==> config.mk <==
export PLATFORM = asap7
export DESIGN_NAME = mem_port_arbiter_flat
export DESIGN_NICKNAME = d
export VERILOG_FILES = /design/src/rtl/mem_port_arbiter_if.sv /design/src/rtl/mem_port_arbiter.sv /design/src/flat_wrapper.sv
export SDC_FILE = /design/constraint.sdc
export NUM_CORES = 1
export LEC_CHECK = 0
export BUFFER_PORTS_ARGS = -buffer_cell BUFx2_ASAP7_75t_R
export CAP_MARGIN = 40
export CORE_MARGIN = 1
export CORE_UTILIZATION = 50
export CORNER = TC
export CTS_BUF_LIST = BUFx4_ASAP7_75t_R BUFx8_ASAP7_75t_R
export DETAILED_ROUTE_END_ITERATION = 6
export GPL_ROUTABILITY_DRIVEN = 1
export PLACE_DENSITY = 0.85
export SKIP_LAST_GASP = 1
export SLEW_MARGIN = 10
export SYNTH_ARGS = -nofsm -noshare
export SYNTH_HDL_FRONTEND = slang
export SYNTH_SLANG_ARGS = --single-unit
==> constraint.sdc <==
# times in ps, capacitances in fF
create_clock -name clk -period 770 [get_ports clk]
set_input_delay 77 -clock clk [delete_from_list [all_inputs] [get_ports clk]]
set_output_delay 77 -clock clk [all_outputs]
set_load 0.5 [all_outputs]
==> src/rtl/mem_port_arbiter_if.sv <==
// Bundle of the fetch, LSU and memory-side signals around the port arbiter.
// master: the arbiter itself; slave: the requesters and the memory it serves.
interface mem_port_arbiter_if #(
    parameter int ADDR_W = 32,
    parameter int DATA_W = 32
);
    logic                  if_req;
    logic [ADDR_W-1:0]     if_addr;
    logic                  if_gnt;
    logic                  if_rvalid;
    logic [DATA_W-1:0]     if_rdata;

    logic                  lsu_req;
    logic                  lsu_we;
    logic [ADDR_W-1:0]     lsu_addr;
    logic [DATA_W-1:0]     lsu_wdata;
    logic [DATA_W/8-1:0]   lsu_wstrb;
    logic                  lsu_gnt;
    logic                  lsu_rvalid;
    logic [DATA_W-1:0]     lsu_rdata;

    logic                  mem_valid;
    logic                  mem_ready;
    logic                  mem_we;
    logic [ADDR_W-1:0]     mem_addr;
    logic [DATA_W-1:0]     mem_wdata;
    logic [DATA_W/8-1:0]   mem_wstrb;
    logic                  mem_rvalid;
    logic [DATA_W-1:0]     mem_rdata;

    logic                  bus_err;
    logic [ADDR_W-1:0]     err_addr;

    modport master (
        input  if_req, if_addr,
        output if_gnt, if_rvalid, if_rdata,
        input  lsu_req, lsu_we, lsu_addr, lsu_wdata, lsu_wstrb,
        output lsu_gnt, lsu_rvalid, lsu_rdata,
        output mem_valid, mem_we, mem_addr, mem_wdata, mem_wstrb,
        input  mem_ready, mem_rvalid, mem_rdata,
        output bus_err, err_addr
    );

    modport slave (
        output if_req, if_addr,
        input  if_gnt, if_rvalid, if_rdata,
        output lsu_req, lsu_we, lsu_addr, lsu_wdata, lsu_wstrb,
        input  lsu_gnt, lsu_rvalid, lsu_rdata,
        input  mem_valid, mem_we, mem_addr, mem_wdata, mem_wstrb,
        output mem_ready, mem_rvalid, mem_rdata,
        input  bus_err, err_addr
    );
endinterface

==> src/rtl/mem_port_arbiter.sv <==
// Serialises fetch and LSU traffic onto one single-port memory, one transaction in flight,
// LSU-first with a starvation guard for fetch and a response timeout that flags bus_err.
module mem_port_arbiter #(
    parameter int ADDR_W       = 32,
    parameter int DATA_W       = 32,
    parameter int STARVE_LIMIT = 4,
    parameter int TIMEOUT      = 16
) (
    input logic              clk,
    input logic              reset,
    mem_port_arbiter_if.master bus
);
    localparam int SW = $clog2(STARVE_LIMIT + 1);
    localparam int TW = $clog2(TIMEOUT);

    typedef enum logic [1:0] {IDLE, ISSUE, WAIT} state_t;

    state_t        state;
    logic          owner_lsu;
    logic [SW-1:0] starve_cnt;
    logic [TW-1:0] timer;

    logic fetch_wins;
    logic grant_if;
    logic grant_lsu;
    logic resp;
    logic abort_txn;
    logic done;

    // Grants and responses are gated by reset so a reset cycle never hands anything out.
    always_comb begin
        fetch_wins = bus.if_req && (!bus.lsu_req || starve_cnt == SW'(STARVE_LIMIT));
        grant_if   = !reset && state == IDLE && fetch_wins;
        grant_lsu  = !reset && state == IDLE && bus.lsu_req && !fetch_wins;
        resp       = !reset && state == WAIT && bus.mem_rvalid;
        abort_txn  = !reset && state == WAIT && !bus.mem_rvalid && timer == TW'(TIMEOUT - 1);
        done       = resp || abort_txn;
    end

    assign bus.if_gnt     = grant_if;
    assign bus.lsu_gnt    = grant_lsu;
    assign bus.if_rvalid  = done && !owner_lsu;
    assign bus.lsu_rvalid = done && owner_lsu;
    assign bus.if_rdata   = (resp && !owner_lsu) ? bus.mem_rdata : '0;
    assign bus.lsu_rdata  = (resp && owner_lsu) ? bus.mem_rdata : '0;

    always_ff @(posedge clk) begin
        if (reset) begin
            state         <= IDLE;
            owner_lsu     <= 1'b0;
            starve_cnt    <= '0;
            timer         <= '0;
            bus.mem_valid <= 1'b0;
            bus.mem_we    <= 1'b0;
            bus.mem_addr  <= '0;
            bus.mem_wdata <= '0;
            bus.mem_wstrb <= '0;
            bus.bus_err   <= 1'b0;
            bus.err_addr  <= '0;
        end else begin
            case (state)
                IDLE: begin
                    if (grant_if || grant_lsu) begin
                        state         <= ISSUE;
                        bus.mem_valid <= 1'b1;
                        owner_lsu     <= grant_lsu;
                        // A contested LSU win cannot reach the limit-plus-one, so no overflow here.
                        starve_cnt    <= (grant_lsu && bus.if_req) ? starve_cnt + 1'b1 : '0;
                        if (grant_if) begin
                            bus.mem_we    <= 1'b0;
                            bus.mem_addr  <= bus.if_addr;
                            bus.mem_wdata <= '0;
                            bus.mem_wstrb <= '0;
                        end else begin
                            bus.mem_we    <= bus.lsu_we;
                            bus.mem_addr  <= bus.lsu_addr;
                            bus.mem_wdata <= bus.lsu_wdata;
                            bus.mem_wstrb <= bus.lsu_wstrb;
                        end
                    end
                end
                ISSUE: begin
                    if (bus.mem_ready) begin
                        bus.mem_valid <= 1'b0;
                        state         <= WAIT;
                        timer         <= '0;
                    end
                end
                WAIT: begin
                    if (bus.mem_rvalid) begin
                        state <= IDLE;
                    end else if (abort_txn) begin
                        state       <= IDLE;
                        bus.bus_err <= 1'b1;
                        if (!bus.bus_err) begin
                            bus.err_addr <= bus.mem_addr;
                        end
                    end else begin
                        timer <= timer + 1'b1;
                    end
                end
                default: state <= IDLE;
            endcase
        end
    end
endmodule

==> src/flat_wrapper.sv <==
// flat-port wrapper written by rule: the top's interface ports become plain ports
module mem_port_arbiter_flat 
#(
    parameter int ADDR_W       = 32,
    parameter int DATA_W       = 32,
    parameter int STARVE_LIMIT = 4,
    parameter int TIMEOUT      = 16
)
  (clk, reset, bus_if_req, bus_if_addr, bus_if_gnt, bus_if_rvalid, bus_if_rdata, bus_lsu_req, bus_lsu_we, bus_lsu_addr, bus_lsu_wdata, bus_lsu_wstrb, bus_lsu_gnt, bus_lsu_rvalid, bus_lsu_rdata, bus_mem_valid, bus_mem_we, bus_mem_addr, bus_mem_wdata, bus_mem_wstrb, bus_mem_ready, bus_mem_rvalid, bus_mem_rdata, bus_bus_err, bus_err_addr);
  mem_port_arbiter_if #(.ADDR_W(ADDR_W), .DATA_W(DATA_W)) bus_i ();
  input logic clk;
  input logic reset;
  input wire logic [$bits(bus_i.if_req)-1:0] bus_if_req;
  input wire logic [$bits(bus_i.if_addr)-1:0] bus_if_addr;
  output wire logic [$bits(bus_i.if_gnt)-1:0] bus_if_gnt;
  output wire logic [$bits(bus_i.if_rvalid)-1:0] bus_if_rvalid;
  output wire logic [$bits(bus_i.if_rdata)-1:0] bus_if_rdata;
  input wire logic [$bits(bus_i.lsu_req)-1:0] bus_lsu_req;
  input wire logic [$bits(bus_i.lsu_we)-1:0] bus_lsu_we;
  input wire logic [$bits(bus_i.lsu_addr)-1:0] bus_lsu_addr;
  input wire logic [$bits(bus_i.lsu_wdata)-1:0] bus_lsu_wdata;
  input wire logic [$bits(bus_i.lsu_wstrb)-1:0] bus_lsu_wstrb;
  output wire logic [$bits(bus_i.lsu_gnt)-1:0] bus_lsu_gnt;
  output wire logic [$bits(bus_i.lsu_rvalid)-1:0] bus_lsu_rvalid;
  output wire logic [$bits(bus_i.lsu_rdata)-1:0] bus_lsu_rdata;
  output wire logic [$bits(bus_i.mem_valid)-1:0] bus_mem_valid;
  output wire logic [$bits(bus_i.mem_we)-1:0] bus_mem_we;
  output wire logic [$bits(bus_i.mem_addr)-1:0] bus_mem_addr;
  output wire logic [$bits(bus_i.mem_wdata)-1:0] bus_mem_wdata;
  output wire logic [$bits(bus_i.mem_wstrb)-1:0] bus_mem_wstrb;
  input wire logic [$bits(bus_i.mem_ready)-1:0] bus_mem_ready;
  input wire logic [$bits(bus_i.mem_rvalid)-1:0] bus_mem_rvalid;
  input wire logic [$bits(bus_i.mem_rdata)-1:0] bus_mem_rdata;
  output wire logic [$bits(bus_i.bus_err)-1:0] bus_bus_err;
  output wire logic [$bits(bus_i.err_addr)-1:0] bus_err_addr;
  assign bus_i.if_req = bus_if_req;
  assign bus_i.if_addr = bus_if_addr;
  assign bus_if_gnt = bus_i.if_gnt;
  assign bus_if_rvalid = bus_i.if_rvalid;
  assign bus_if_rdata = bus_i.if_rdata;
  assign bus_i.lsu_req = bus_lsu_req;
  assign bus_i.lsu_we = bus_lsu_we;
  assign bus_i.lsu_addr = bus_lsu_addr;
  assign bus_i.lsu_wdata = bus_lsu_wdata;
  assign bus_i.lsu_wstrb = bus_lsu_wstrb;
  assign bus_lsu_gnt = bus_i.lsu_gnt;
  assign bus_lsu_rvalid = bus_i.lsu_rvalid;
  assign bus_lsu_rdata = bus_i.lsu_rdata;
  assign bus_mem_valid = bus_i.mem_valid;
  assign bus_mem_we = bus_i.mem_we;
  assign bus_mem_addr = bus_i.mem_addr;
  assign bus_mem_wdata = bus_i.mem_wdata;
  assign bus_mem_wstrb = bus_i.mem_wstrb;
  assign bus_i.mem_ready = bus_mem_ready;
  assign bus_i.mem_rvalid = bus_mem_rvalid;
  assign bus_i.mem_rdata = bus_mem_rdata;
  assign bus_bus_err = bus_i.bus_err;
  assign bus_err_addr = bus_i.err_addr;
  mem_port_arbiter #(.ADDR_W(ADDR_W), .DATA_W(DATA_W), .STARVE_LIMIT(STARVE_LIMIT), .TIMEOUT(TIMEOUT)) u_core (.clk(clk), .reset(reset), .bus(bus_i));
endmodule
## Yosys cells after proc, flatten, opt, wreduce, memory -nomap -nowiden

Cells that the tools add are included.

- Flip-flop bits (word level): 113
- Bits of input ports: 139
- Output and inout bits: 171
- Logic and storage cells: 74

- Add/subtract/negate cells: 2
- Equality and inequality tests: 9
- Multiplexer cells: 19
- Bitwise gates (word level): 2
- Reduce and logical (&&, ||, !) cells: 31

Operator list:

| kind | number |
|---|---|
| 32-bit 2-to-1 mux | 4 |
| 4-bit 2-to-1 mux | 4 |
| 1-bit logical AND | 14 |
| 3-bit AND reduction | 3 |
| 2-bit 2-to-1 mux | 4 |
| 2-bit != test (second input constant) | 4 |
| 4-bit case mux with 2 select lines | 1 |
| 4-bit AND reduction | 2 |
| 2-bit case mux with 3 select lines | 1 |
| 1-bit zero test | 5 |
| 4-bit by 1-bit adder with 4-bit output (second input constant) | 1 |
| 4-bit == test (second input constant) | 1 |
| 2-bit nonzero test | 2 |
| 3-bit by 1-bit adder with 3-bit output (second input constant) | 1 |
| 3-bit == test (second input constant) | 1 |
| 1-bit logical OR | 3 |
| 1-bit 2-to-1 mux | 3 |
| 3-bit 2-to-1 mux | 1 |
| 3-bit by 2-bit != test with 1-bit output (second input constant) | 1 |
| 2-bit by 1-bit == test with 1-bit output (second input constant) | 1 |
| 2-bit == test (second input constant) | 1 |
| 2-bit zero test | 1 |
| 1-bit inverter | 2 |
| 1-bit case mux with 2 select lines | 1 |
| 2-bit AND reduction | 1 |

## Longest topological paths before layout

Gate-level depths: netlist (run 1).

- Depth in word-level cells: 8
- Gate-level depth with buffers: 7
- Mapped depth without buffers: 4

## Worst setup path before layout (run 1)

Ideal clock, no wire load.

- Path kind: in2out
- Start point: in reset
- End point: out bus_if_rdata[0]
- Arrival time: 260.8 ps
- Required time: 693.0 ps
- Path slack: 432.2 ps
- Cell stages on the path: 6
- Buffers on the path: 2
- Cell sequence: BUFx2 -> INVx2 -> AND3x1 -> AND3x1 -> BUFx2 -> AND2x2

- Longest elaborated chain between the ends: 5

RTL lines:

| element | RTL line | source |
|---|---|---|
| from (decl) | flat_wrapper.sv:12 | `input logic reset;` |
| 1-bit zero test | mem_port_arbiter.sv:35 | `resp = !reset && state == WAIT && bus.mem_rvalid;` |
| 1-bit logical AND (2 in a row) | mem_port_arbiter.sv:35 |  |
| 1-bit logical AND | mem_port_arbiter.sv:44 | `assign bus.if_rdata = (resp && !owner_lsu) ? bus.mem_rdata : '0;` |
| 32-bit 2-to-1 mux | mem_port_arbiter.sv:44 |  |
| to (decl) | flat_wrapper.sv:17 | `output wire logic [$bits(bus_i.if_rdata)-1:0] bus_if_rdata;` |

No other way between the ends.

## Worst setup path after layout (run 1)

- Start point: reg u_core.state[1]
- End point: out bus_if_rdata[2]

- Longest elaborated chain between the ends: 5

RTL lines:

| element | RTL line | source |
|---|---|---|
| from (decl) | mem_port_arbiter.sv:18 | `state_t state;` |
| from (signal assigned) | mem_port_arbiter.sv:49 | `state <= IDLE;` |
| from (signal assigned) | mem_port_arbiter.sv:64 | `state <= ISSUE;` |
| from (signal assigned) | mem_port_arbiter.sv:85 | `state <= WAIT;` |
| 2-bit == test | mem_port_arbiter.sv:35 |  |
| 1-bit logical AND (2 in a row) | mem_port_arbiter.sv:35 |  |
| 1-bit logical AND | mem_port_arbiter.sv:44 |  |
| 32-bit 2-to-1 mux | mem_port_arbiter.sv:44 |  |

No other way between the ends.

==> impl_metrics.yaml, run 1 <==
setup_path:
  critical_path_peak_fanout: 32
  crit_arrival_ps: 400
  path_cells: "INVx1 -> AND3x1 -> AND3x1 -> AND2x2 -> BUFx2"
  worst-setup-path-type: "flop to output port"
  critPathSlowestCell: "AND3x1"
  r2r_slack_ps: 393
  critPathCaptureType: "output port"
  critPathLaunchType: "flop"
  r2r_cells: 6
  r2r-end: "u_core.bus.mem_addr[26]$_SDFFE_PP0P_"
  critPathLaunch: "u_core.state[1]$_SDFFE_PP0P_"
  cp_top_family: "simple AND/OR/NAND/NOR gates"
  cp.required_ps: 693
  worst_path_largest_cell_delay_ps: 111
  worstPathBufferInverterCount: 2
  crit_path_frequent_cell: "AND3x1"
  r2r-start: "u_core.starve_cnt[0]$_SDFFE_PP0P_"
floorplan:
  pin_count: 310
  die-area_um2: 214
  start_util_pct: 51.1
  die_height_um: 14.6
  die_w_um: 14.6
  core_um2: 156
  row_count: 46
timing:
  min_period_ps: 477
  fin_hold_ws_ps: 26.6
  hold_viol_final: 0
  rsz0062_at_grt: "false"
  slew_violations: 0
  worst_slew_pin_slew_ps: 208
  finalSetupTns_ps: 0
  relSlewSlack_pct: 35.1
  fmax_mhz: 2100
  fin_skew_ps: 5.44
  period_share_pct: 62.0
  setup_violations: 0
clock_tree:
  clockBufferDepth: 2
  clockRootBuffer: "BUFx4"
  post_cts_resized: 0
  cts_tree: "done"
  clock_sinks: 113
  postCtsSetupRepairBufs: 0
  hold_buffers: 0
  clk_latency_ps: 78
  cts_buffers: 17
  htree_levels: 4
  clk_pin_slew_worst_paths_ps: 15
power_and_ir_drop:
  p_leak_nw: 107
  irDropWorstVdd_mv: 1.17
  power.density_nw_per_um2: 3960
layout:
  nFillCells: 817
  drive_gt1_share_pct: 57.3
  synthToLayoutAreaGrowth_pct: 32.6
  nets: 1059
  antenna_cells: 0
routing:
  drt_iter0_drc: 214
  routedWlPerCell_um: 2.08
  drc: 0
  via_count: 6971
  drt-vias-per-instance: 6.81
  drtPass1Iterations: 4
  drt-total-wl_mm: 2.13
  antenna_left: 0
synth:
  seq_area_frac_synth_pct: 41.3
  synth_cell_types: 29
  ys_top_cells_by_area: "DFFHQNx1 41%, OA211x2 15%, AND2x2 7.9%"
  synth-seq-cells: 113
  synth_top_area_cell: "DFFHQNx1"
  syn_inst: 639
  ys_warn_count: 1
  synth_area_per_cell_um2: 0.125
  synth_nets: 778
  yosysTopAreaCellShare_pct: 41.3
  synth_area_um2: 79.9
grt:
  grt_pass1_wl_mm: 3.17
  gr-total-overflow: 0
  grt_usage_pct: 11.6
  grt_max_degree: 91
  grt_pass1_vias: 6398
placement:
  dp_hpwl_mm: 1.62
  portBuffers: 309
  gp_congestion: 0.614
run_status:
  status: "complete, no violations"
min_path:
  min_from: "bus_mem_ready"
  hold_depth: 3
  min_to: "u_core.state[0]$_SDFFE_PP0P_"
  holdCritPathClass: "input pin to flop"
run:
  cap_violations: 0
[layout make-up]
type	count	area [um2]	area share, %
Clock buffer	21	3.46	3.26
Multi-Input combinational cell	356	37.1	35.0
Timing Repair Buffer	317	23.9	22.6
Inverter	115	5.04	4.76
Sequential cell	113	33.0	31.1
Tap cell	92	2.68	2.53
Clock inverter	10	0.744	0.702
[registers in the layout, summed over array words and instances, names as in the netlist]
name	flops
u_core.timer	4
u_core.bus.mem_wstrb	4
u_core.starve_cnt	3
u_core.state	2
u_core.bus.err_addr	32
u_core.bus.mem_valid	1
u_core.bus.mem_addr	32
u_core.bus.bus_err	1
u_core.owner_lsu	1
u_core.bus.mem_wdata	32
u_core.bus.mem_we	1
[per-layer routing]
layer  vias to the layer above  wire, um  share of wire, %  global-route usage [%]
M1                        2717         -                 -                       -
M3                         663       880                41                    19.5
M6                           0         0                 0                       0
M7                           -         0                 0                       0
M4                         222       364                17                    8.34
M2                        3369       681                32                    23.8
M5                           0       200               9.4                    6.54
[cells in the final DEF (no fill, tap or decap), types with 3 or more instances in the layout]
cell	count
DFFHQNx1	113
AND2x2	72
BUFx3	4
BUFx8	18
AND4x1	26
BUFx4	3
INVx2	4
INVx1	114
AND3x1	8
OA21x2	5
NAND2x1	71
OA211x2	102
AOI21x1	10
BUFx2	309
OR5x1	3
INVx3	4
AO221x1	26
OR3x1	11
NOR2x1	7
[stage by stage]
step | setup WS, ps | util, % | total power [mW] | cells | instance area, um2
6_report | 293 | 67.8 | 0.419 | 1024 | 106
5_1_grt | 274 | 67.8 | 0.431 | 1024 | 106
4_1_cts | 293 | 67.5 | 0.419 | 1023 | 106
3_5_place_dp | 296 | 64.9 | 0.263 | 992 | 101
3_3_place_gp | 283 | 64.5 | 0.262 | 990 | 101
2_1_floorplan | 432 | - | 0.238 | 639 | 79.9
[worst reg2reg max path, delay by kind of cell, from the launching register on]
| kind | cells | stage delay [ps] |
|---|---|---|
| and+or+nand+nor | 2 | 56 |
| AOI/OAI and AO/OA | 2 | 137 |
| DFF | 1 | 65 |
| buffers and inverters | 2 | 106 |
[kinds of logic after synthesis]
kind of cell / share of synthesized area (%)
and+or+nand+nor: 23.5
xor gates and xnor gates: 0.402
AOI/OAI and AO/OA: 22.5
buffers and inverters: 12.3
DFF: 41.3
[worst max-delay path by stage]
stage                     depth (start not counted)  slack, ps                               endpoint
final                                             5        293                        bus_if_rdata[2]
after detailed placement                          7        296  u_core.bus.mem_wdata[18]$_SDFFE_PP0P_
after global placement                            6        283   u_core.bus.mem_wdata[0]$_SDFFE_PP0P_
after CTS                                         5        293                      bus_lsu_rdata[31]
after floorplan                                   6        432                        bus_if_rdata[0]
after global routing                              5        274                      bus_lsu_rdata[31]
[synthesized netlist by cell type]
master,n
OR2x2,2
OA21x2,5
OR3x1,11
NAND2x1,71
BUFx6f,2
AND5x1,2
AND2x2,72
NOR3x1,2
INVx1,114
AO32x1,1
XNOR2x2,1
OR5x1,3
AND4x2,1
AO21x1,1
AO221x1,26
AND3x1,8
OR4x2,1
OAI21x1,2
NOR2x1,7
BUFx2,46
BUFx12f,3
INVx2,1
DFFHQNx1,113
AOI21x1,10
XOR2x2,1
AND4x1,26
AOI221x1,1
BUFx3,4
OA211x2,102
[where the power goes]
group,switching (mW),internal [mW],total (mW)
Clock,0.0703,0.0900,0.160
Sequential,0.00546,0.187,0.193
Combinational,0.0301,0.0363,0.0664
Total,0.106,0.313,0.419
Power figures use the tool's default switching activity.
==> run 2, diff against run 1 <==
--- a/config.mk
+++ b/config.mk
@@ -8,12 +8,12 @@
 export BUFFER_PORTS_ARGS = -buffer_cell BUFx2_ASAP7_75t_R
 export CAP_MARGIN = 40
 export CORE_MARGIN = 1
-export CORE_UTILIZATION = 50
+export CORE_UTILIZATION = 44
 export CORNER = TC
 export CTS_BUF_LIST = BUFx4_ASAP7_75t_R BUFx8_ASAP7_75t_R
 export DETAILED_ROUTE_END_ITERATION = 6
 export GPL_ROUTABILITY_DRIVEN = 1
-export PLACE_DENSITY = 0.85
+export PLACE_DENSITY = 0.8
 export SKIP_LAST_GASP = 1
 export SLEW_MARGIN = 10
 export SYNTH_ARGS = -nofsm -noshare
==> constraint.sdc (replaced) <==
# times in ps, capacitances in fF
create_clock -name clk -period 410 [get_ports clk]
set_input_delay 41 -clock clk [delete_from_list [all_inputs] [get_ports clk]]
set_output_delay 41 -clock clk [all_outputs]
set_load 0.5 [all_outputs]
==> impl_metrics.yaml, run 2 (same netlist as run 1, synthesis figures left out) <==
floorplan:
  die_height_um: 15.5
  pin_count: 310
  die_w_um: 15.5
  die-area_um2: 239
  start_util_pct: 45.1
  core_um2: 177
  row_count: 49
setup_path:
  r2r-end: "u_core.bus.err_addr[19]$_SDFFE_PP0P_"
  r2r_cells: 5
  r2r_slack_ps: 84
  cp.depth: 6
  crit_arrival_ps: 351
  worst-setup-path-type: "flop to output port"
  critPathLaunchType: "flop"
  worst_path_largest_cell_delay_ps: 67
  cp.required_ps: 369
  worstPathBufferInverterCount: 3
  critPathLaunch: "u_core.state[1]$_SDFFE_PP0P_"
  timing.critical_path.to: "bus_if_rdata[7]"
  critical_path_peak_fanout: 17
  critPathCaptureType: "output port"
  cp_top_family: "simple AND/OR/NAND/NOR gates"
  r2r-start: "u_core.timer[0]$_SDFFE_PP0P_"
  critPathSlowestCell: "DFFHQNx1"
  path_cells: "INVx1 -> AND3x1 -> AND3x2 -> BUFx6f -> AND2x2 -> BUFx2"
grt:
  grt_max_degree: 90
  grt_pass1_wl_mm: 3.49
  grt_pass1_vias: 6932
  grt_usage_pct: 11.2
  gr-total-overflow: 0
power_and_ir_drop:
  power.density_nw_per_um2: 7250
  pwr-share-comb_pct: 17.2
  p_leak_nw: 112
  clkPwrFrac_pct: 38.1
  irDropWorstVdd_mv: 2.49
  p_int_mw: 0.606
  switching_share_pct: 25.1
  power_frac_seq_pct: 44.7
  switching_power_mw: 0.203
placement:
  dp_hpwl_mm: 1.62
  place_ws_ps: 79.4
  portBuffers: 309
  gp_congestion: 0.619
min_path:
  holdCritPathClass: "input pin to flop"
  hold_depth: 3
layout:
  area.sequential_um2: 33.0
  layout_commonest_cell: "BUFx2"
  antenna_cells: 0
  reg.largest.list: "u_core.bus.err_addr: 32 flops, u_core.bus.mem_addr: 32 flops, u_core.bus.mem_wdata: 32 flops"
  final_cell_mix: "379 x BUFx2, 114 x INVx1, 113 x DFFHQNx1"
  multiInputGateArea_um2: 37.1
  nFillCells: 880
  drive_gt1_share_pct: 60.8
  synthToLayoutAreaGrowth_pct: 39.8
  nets: 1135
clock_tree:
  cts_buffers: 17
  clock_sinks: 113
  clk_pin_slew_worst_paths_ps: 14
  htree_levels: 4
  clockBufferDepth: 2
  clk_latency_ps: 76
  postCtsSetupRepairBufs: 0
  cts_tree: "done"
  clockRootBuffer: "BUFx4"
run:
  cap_violations: 0
timing:
  min_period_ps: 392
  hold_viol_final: 0
  relSlewSlack_pct: 28.8
  finalSetupTns_ps: 0
  setup_violations: 0
  layout_setup_ws_ps: 17.8
  rsz0062_at_grt: "false"
  period_share_pct: 95.7
  fmax_mhz: 2550
  fin_skew_ps: 3.78
  worst_slew_pin_slew_ps: 228
  slew_violations: 0
routing:
  drt-total-wl_mm: 2.27
  antenna_left: 0
  via_count: 7442
  drc: 0
  routedWlPerCell_um: 2.05
  drtPass1Iterations: 4
  drt_iter0_drc: 307
  drt-vias-per-instance: 6.72
run_status:
  status: "complete, no violations"
run 2: cell count changes in the layout (fill, tap and decap cells not counted), moves of 2 or more:
cell and change:
AND3x1 -2, AND3x2 +2, BUFx2 +70, BUFx3 +5
BUFx6f +2
run 2: worst min-delay path by stage:
stage | start | end | slack [ps]
finish | bus_mem_rvalid | u_core.timer[3]$_SDFFE_PP0P_ | 6
global route | bus_mem_rvalid | u_core.timer[3]$_SDFFE_PP0P_ | 3
CTS | bus_if_addr[23] | u_core.bus.mem_addr[23]$_SDFFE_PP0P_ | 0.7
detailed placement | u_core.starve_cnt[1]$_SDFFE_PP0P_ | u_core.starve_cnt[1]$_SDFFE_PP0P_ | 70
global placement | u_core.starve_cnt[1]$_SDFFE_PP0P_ | u_core.starve_cnt[1]$_SDFFE_PP0P_ | 69
floorplan | bus_mem_ready | u_core.state[0]$_SDFFE_PP0P_ | 54
run 2: layout make-up:
cell class / instances / share of cell area (%)
multi-input cells: 356 / 33.2
well taps: 98 / 2.56
clock inverters: 10 / 0.640
clock buffers: 22 / 3.25
inverters: 115 / 4.52
flip-flops and latches: 113 / 29.5
repair buffers: 393 / 26.3
run 2: power by group through the flow:
stage	sequential (mW)	combinational (mW)	clock [mW]
6_report	0.362	0.139	0.308
5_1_grt	0.362	0.145	0.322
4_1_cts	0.362	0.136	0.311
3_5_place_dp	0.371	0.124	0
3_3_place_gp	0.371	0.124	0
2_1_floorplan	0.370	0.0763	0
run 2: per-stage QoR:
stage / power, mW / cells / utilization [%] / cell area, um2 / hold slack [ps]
global route: 0.830 / 1107 / 63.0 / 112 / 2.82
CTS: 0.809 / 1105 / 62.8 / 111 / 0.744
global placement: 0.495 / 1004 / 57.5 / 102 / 69.0
floorplan: 0.447 / 639 / - / 79.9 / 53.8
detailed placement: 0.496 / 1004 / 57.5 / 102 / 70.0
finish: 0.809 / 1107 / 63.0 / 112 / 6.33
run 2: timing repair:
action	in CTS	in global routing
gates resized for setup	2	0
endpoints found under the hold margin	69	1
hold buffers	69	1
setup endpoints to repair	35	0
run 2: metal layers:
layer | up-vias | routed length [um] | track usage [%]
M7 | - | 0 | 0
M6 | 0 | 0 | 0
M5 | 0 | 180 | 6.03
M4 | 213 | 295 | 5.66
M3 | 630 | 1010 | 19.5
M2 | 3729 | 789 | 24.6
M1 | 2870 | - | -
run 2: worst reg2reg max path, delay by kind of cell (launching register included):
| kind | cells | stage delay (ps) |
|---|---|---|
| and+or+nand+nor | 3 | 172 |
| DFF | 1 | 74 |
| buffers and inverters | 1 | 35 |
| AOI/OAI and AO/OA | 1 | 31 |
==> run 3, diff against run 2 <==
==> constraint.sdc (replaced) <==
# times in ps, capacitances in fF
create_clock -name clk -period 355 [get_ports clk]
set_input_delay 35.5 -clock clk [delete_from_list [all_inputs] [get_ports clk]]
set_output_delay 35.5 -clock clk [all_outputs]
set_load 0.5 [all_outputs]
==> impl_metrics.yaml, run 3 (same netlist as run 1, synthesis figures left out) <==
floorplan:
  die_height_um: 15.5
  start_util_pct: 45.1
  core_um2: 177
  row_count: 49
  die-area_um2: 239
  die_w_um: 15.5
  pin_count: 310
setup_path:
  worst-setup-path-type: "flop to output port"
  critical_path_peak_fanout: 15
  cp.required_ps: 320
  cp_top_family: "buffers and inverters"
  critPathCaptureType: "output port"
  worst_path_largest_cell_delay_ps: 66
  worstPathBufferInverterCount: 3
  critPathSlowestCell: "DFFHQNx1"
  crit_arrival_ps: 307
  path_cells: "AND2x2 -> AO32x1 -> NAND2x1 -> BUFx3 -> INVx1 -> BUFx2"
  critPathLaunchType: "flop"
placement:
  placed_cells: 1006
  dp_hpwl_mm: 1.61
  gp_congestion: 0.615
  portBuffers: 309
routing:
  drt-vias-per-instance: 6.70
  m4WireLength_um: 306
  drc: 0
  via_count: 7457
  routedWlPerCell_um: 2.05
  drt-total-wl_mm: 2.28
  wl_m3_mm: 1.01
  antenna_left: 0
  drtPass1Iterations: 6
  drt_iter0_drc: 297
  wl_m2_um: 787
clock_tree:
  clock_sinks: 113
  cts_buffers: 17
  clockBufferDepth: 2
  clockRootBuffer: "BUFx4"
  clk_latency_ps: 77
  htree_levels: 4
  clk_pin_slew_worst_paths_ps: 16
  cts_tree: "done"
run:
  cap_violations: 0
timing:
  relSlewSlack_pct: 26.8
  slew_violations: 0
  worst_slew_pin_slew_ps: 234
  period_share_pct: 96.6
  fin_skew_ps: 4.14
  rsz0062_at_grt: "false"
  finalSetupTns_ps: 0
  hold_viol_final: 0
  fmax_mhz: 2920
  min_period_ps: 343
  setup_violations: 0
layout:
  layout_commonest_cell: "BUFx2"
  antenna_cells: 0
  utilization_pct: 63.1
  synthToLayoutAreaGrowth_pct: 39.9
  area.sequential_um2: 33.0
  final_cell_mix: "381 x BUFx2, 114 x INVx1, 113 x DFFHQNx1"
  stdcell_count: 1113
  nets: 1141
  reg.largest.list: "u_core.bus.err_addr: 32 flops, u_core.bus.mem_addr: 32 flops, u_core.bus.mem_wdata: 32 flops"
  nFillCells: 877
  drive_gt1_share_pct: 60.9
  multiInputGateArea_um2: 37.1
power_and_ir_drop:
  power.density_nw_per_um2: 8270
  p_leak_nw: 112
  irDropWorstVdd_mv: 3.04
grt:
  grt_max_degree: 87
  grt_pass1_wl_mm: 3.51
  grt_pass1_vias: 6962
  grt_usage_pct: 11.3
  gr-total-overflow: 0
run_status:
  status: "complete, no violations"
min_path:
  holdCritPathClass: "input pin to flop"
==> run 3: cell types whose count changed in the layout (fill, tap and decap cells not counted), sizes merged <==
cell  delta
BUF      +2
INV      +4
==> run 3: path summary, 6_finish.rpt <==
path / depth (start not counted) / end / startpoint / slack [ps]
max: 6 / bus_if_gnt / u_core.starve_cnt[0]$_SDFFE_PP0P_ / 12
min: 4 / u_core.state[0]$_SDFFE_PP0P_ / bus_mem_ready / 3
max reg2reg: 6 / u_core.bus.mem_wdata[8]$_SDFFE_PP0P_ / u_core.state[0]$_SDFFE_PP0P_ / 27
min reg2reg: 2 / u_core.bus.mem_valid$_SDFFE_PP0P_ / u_core.bus.mem_valid$_SDFFE_PP0P_ / 72
==> run 3: metrics by stage <==
step | instance area (um2) | hold slack (ps) | power, mW | setup slack, ps
2_1_floorplan | 79.9 | 48.3 | 0.516 | 80.3
3_3_place_gp | 102 | 68.4 | 0.572 | 51.7
3_5_place_dp | 102 | 68.2 | 0.573 | 46.7
4_1_cts | 112 | 0.965 | 0.923 | 4.07
5_1_grt | 112 | 0.270 | 0.947 | 0.668
6_report | 112 | 3.33 | 0.924 | 12.0
==> run 3: final cells by class <==
cell class,instances,area share [%]
clock buffers,18,2.75
clock inverters,14,0.978
inverters,115,4.51
multi-input cells,356,33.2
flip-flops and latches,113,29.5
well taps,98,2.56
repair buffers,399,26.5
==> run 3: what timing repair did <==
item / 4_1_cts / 5_1_grt
gates resized for setup: 3 / 4
setup endpoints to repair: 64 / 64
endpoints found under the hold margin: 75 / 0
hold buffers: 72 / 0
pin swaps: 0 / 0
setup buffers: 1 / 2
==> run 3: metal layers <==
metal / share of wire (%) / global-route usage [%]
M2: 35 / 23.8
M3: 44 / 20.2
M4: 13 / 6.52
M5: 7.9 / 5.35
M6: 0 / 0
M7: 0 / 0
==> run 3: report_power, final <==
| part | switching [mW] | internal [mW] | leakage (nW) |
|---|---|---|---|
| logic | 0.0708 | 0.0903 | 81.4 |
| clock network | 0.164 | 0.181 | 5.38 |
| registers | 0.0116 | 0.405 | 25.1 |
==> run 3: worst min-delay path, delay by kind of cell <==
kind / cells / cell delay, ps
buf+inv: 2 / 32
simple gates: 1 / 17
compound gates: 1 / 9
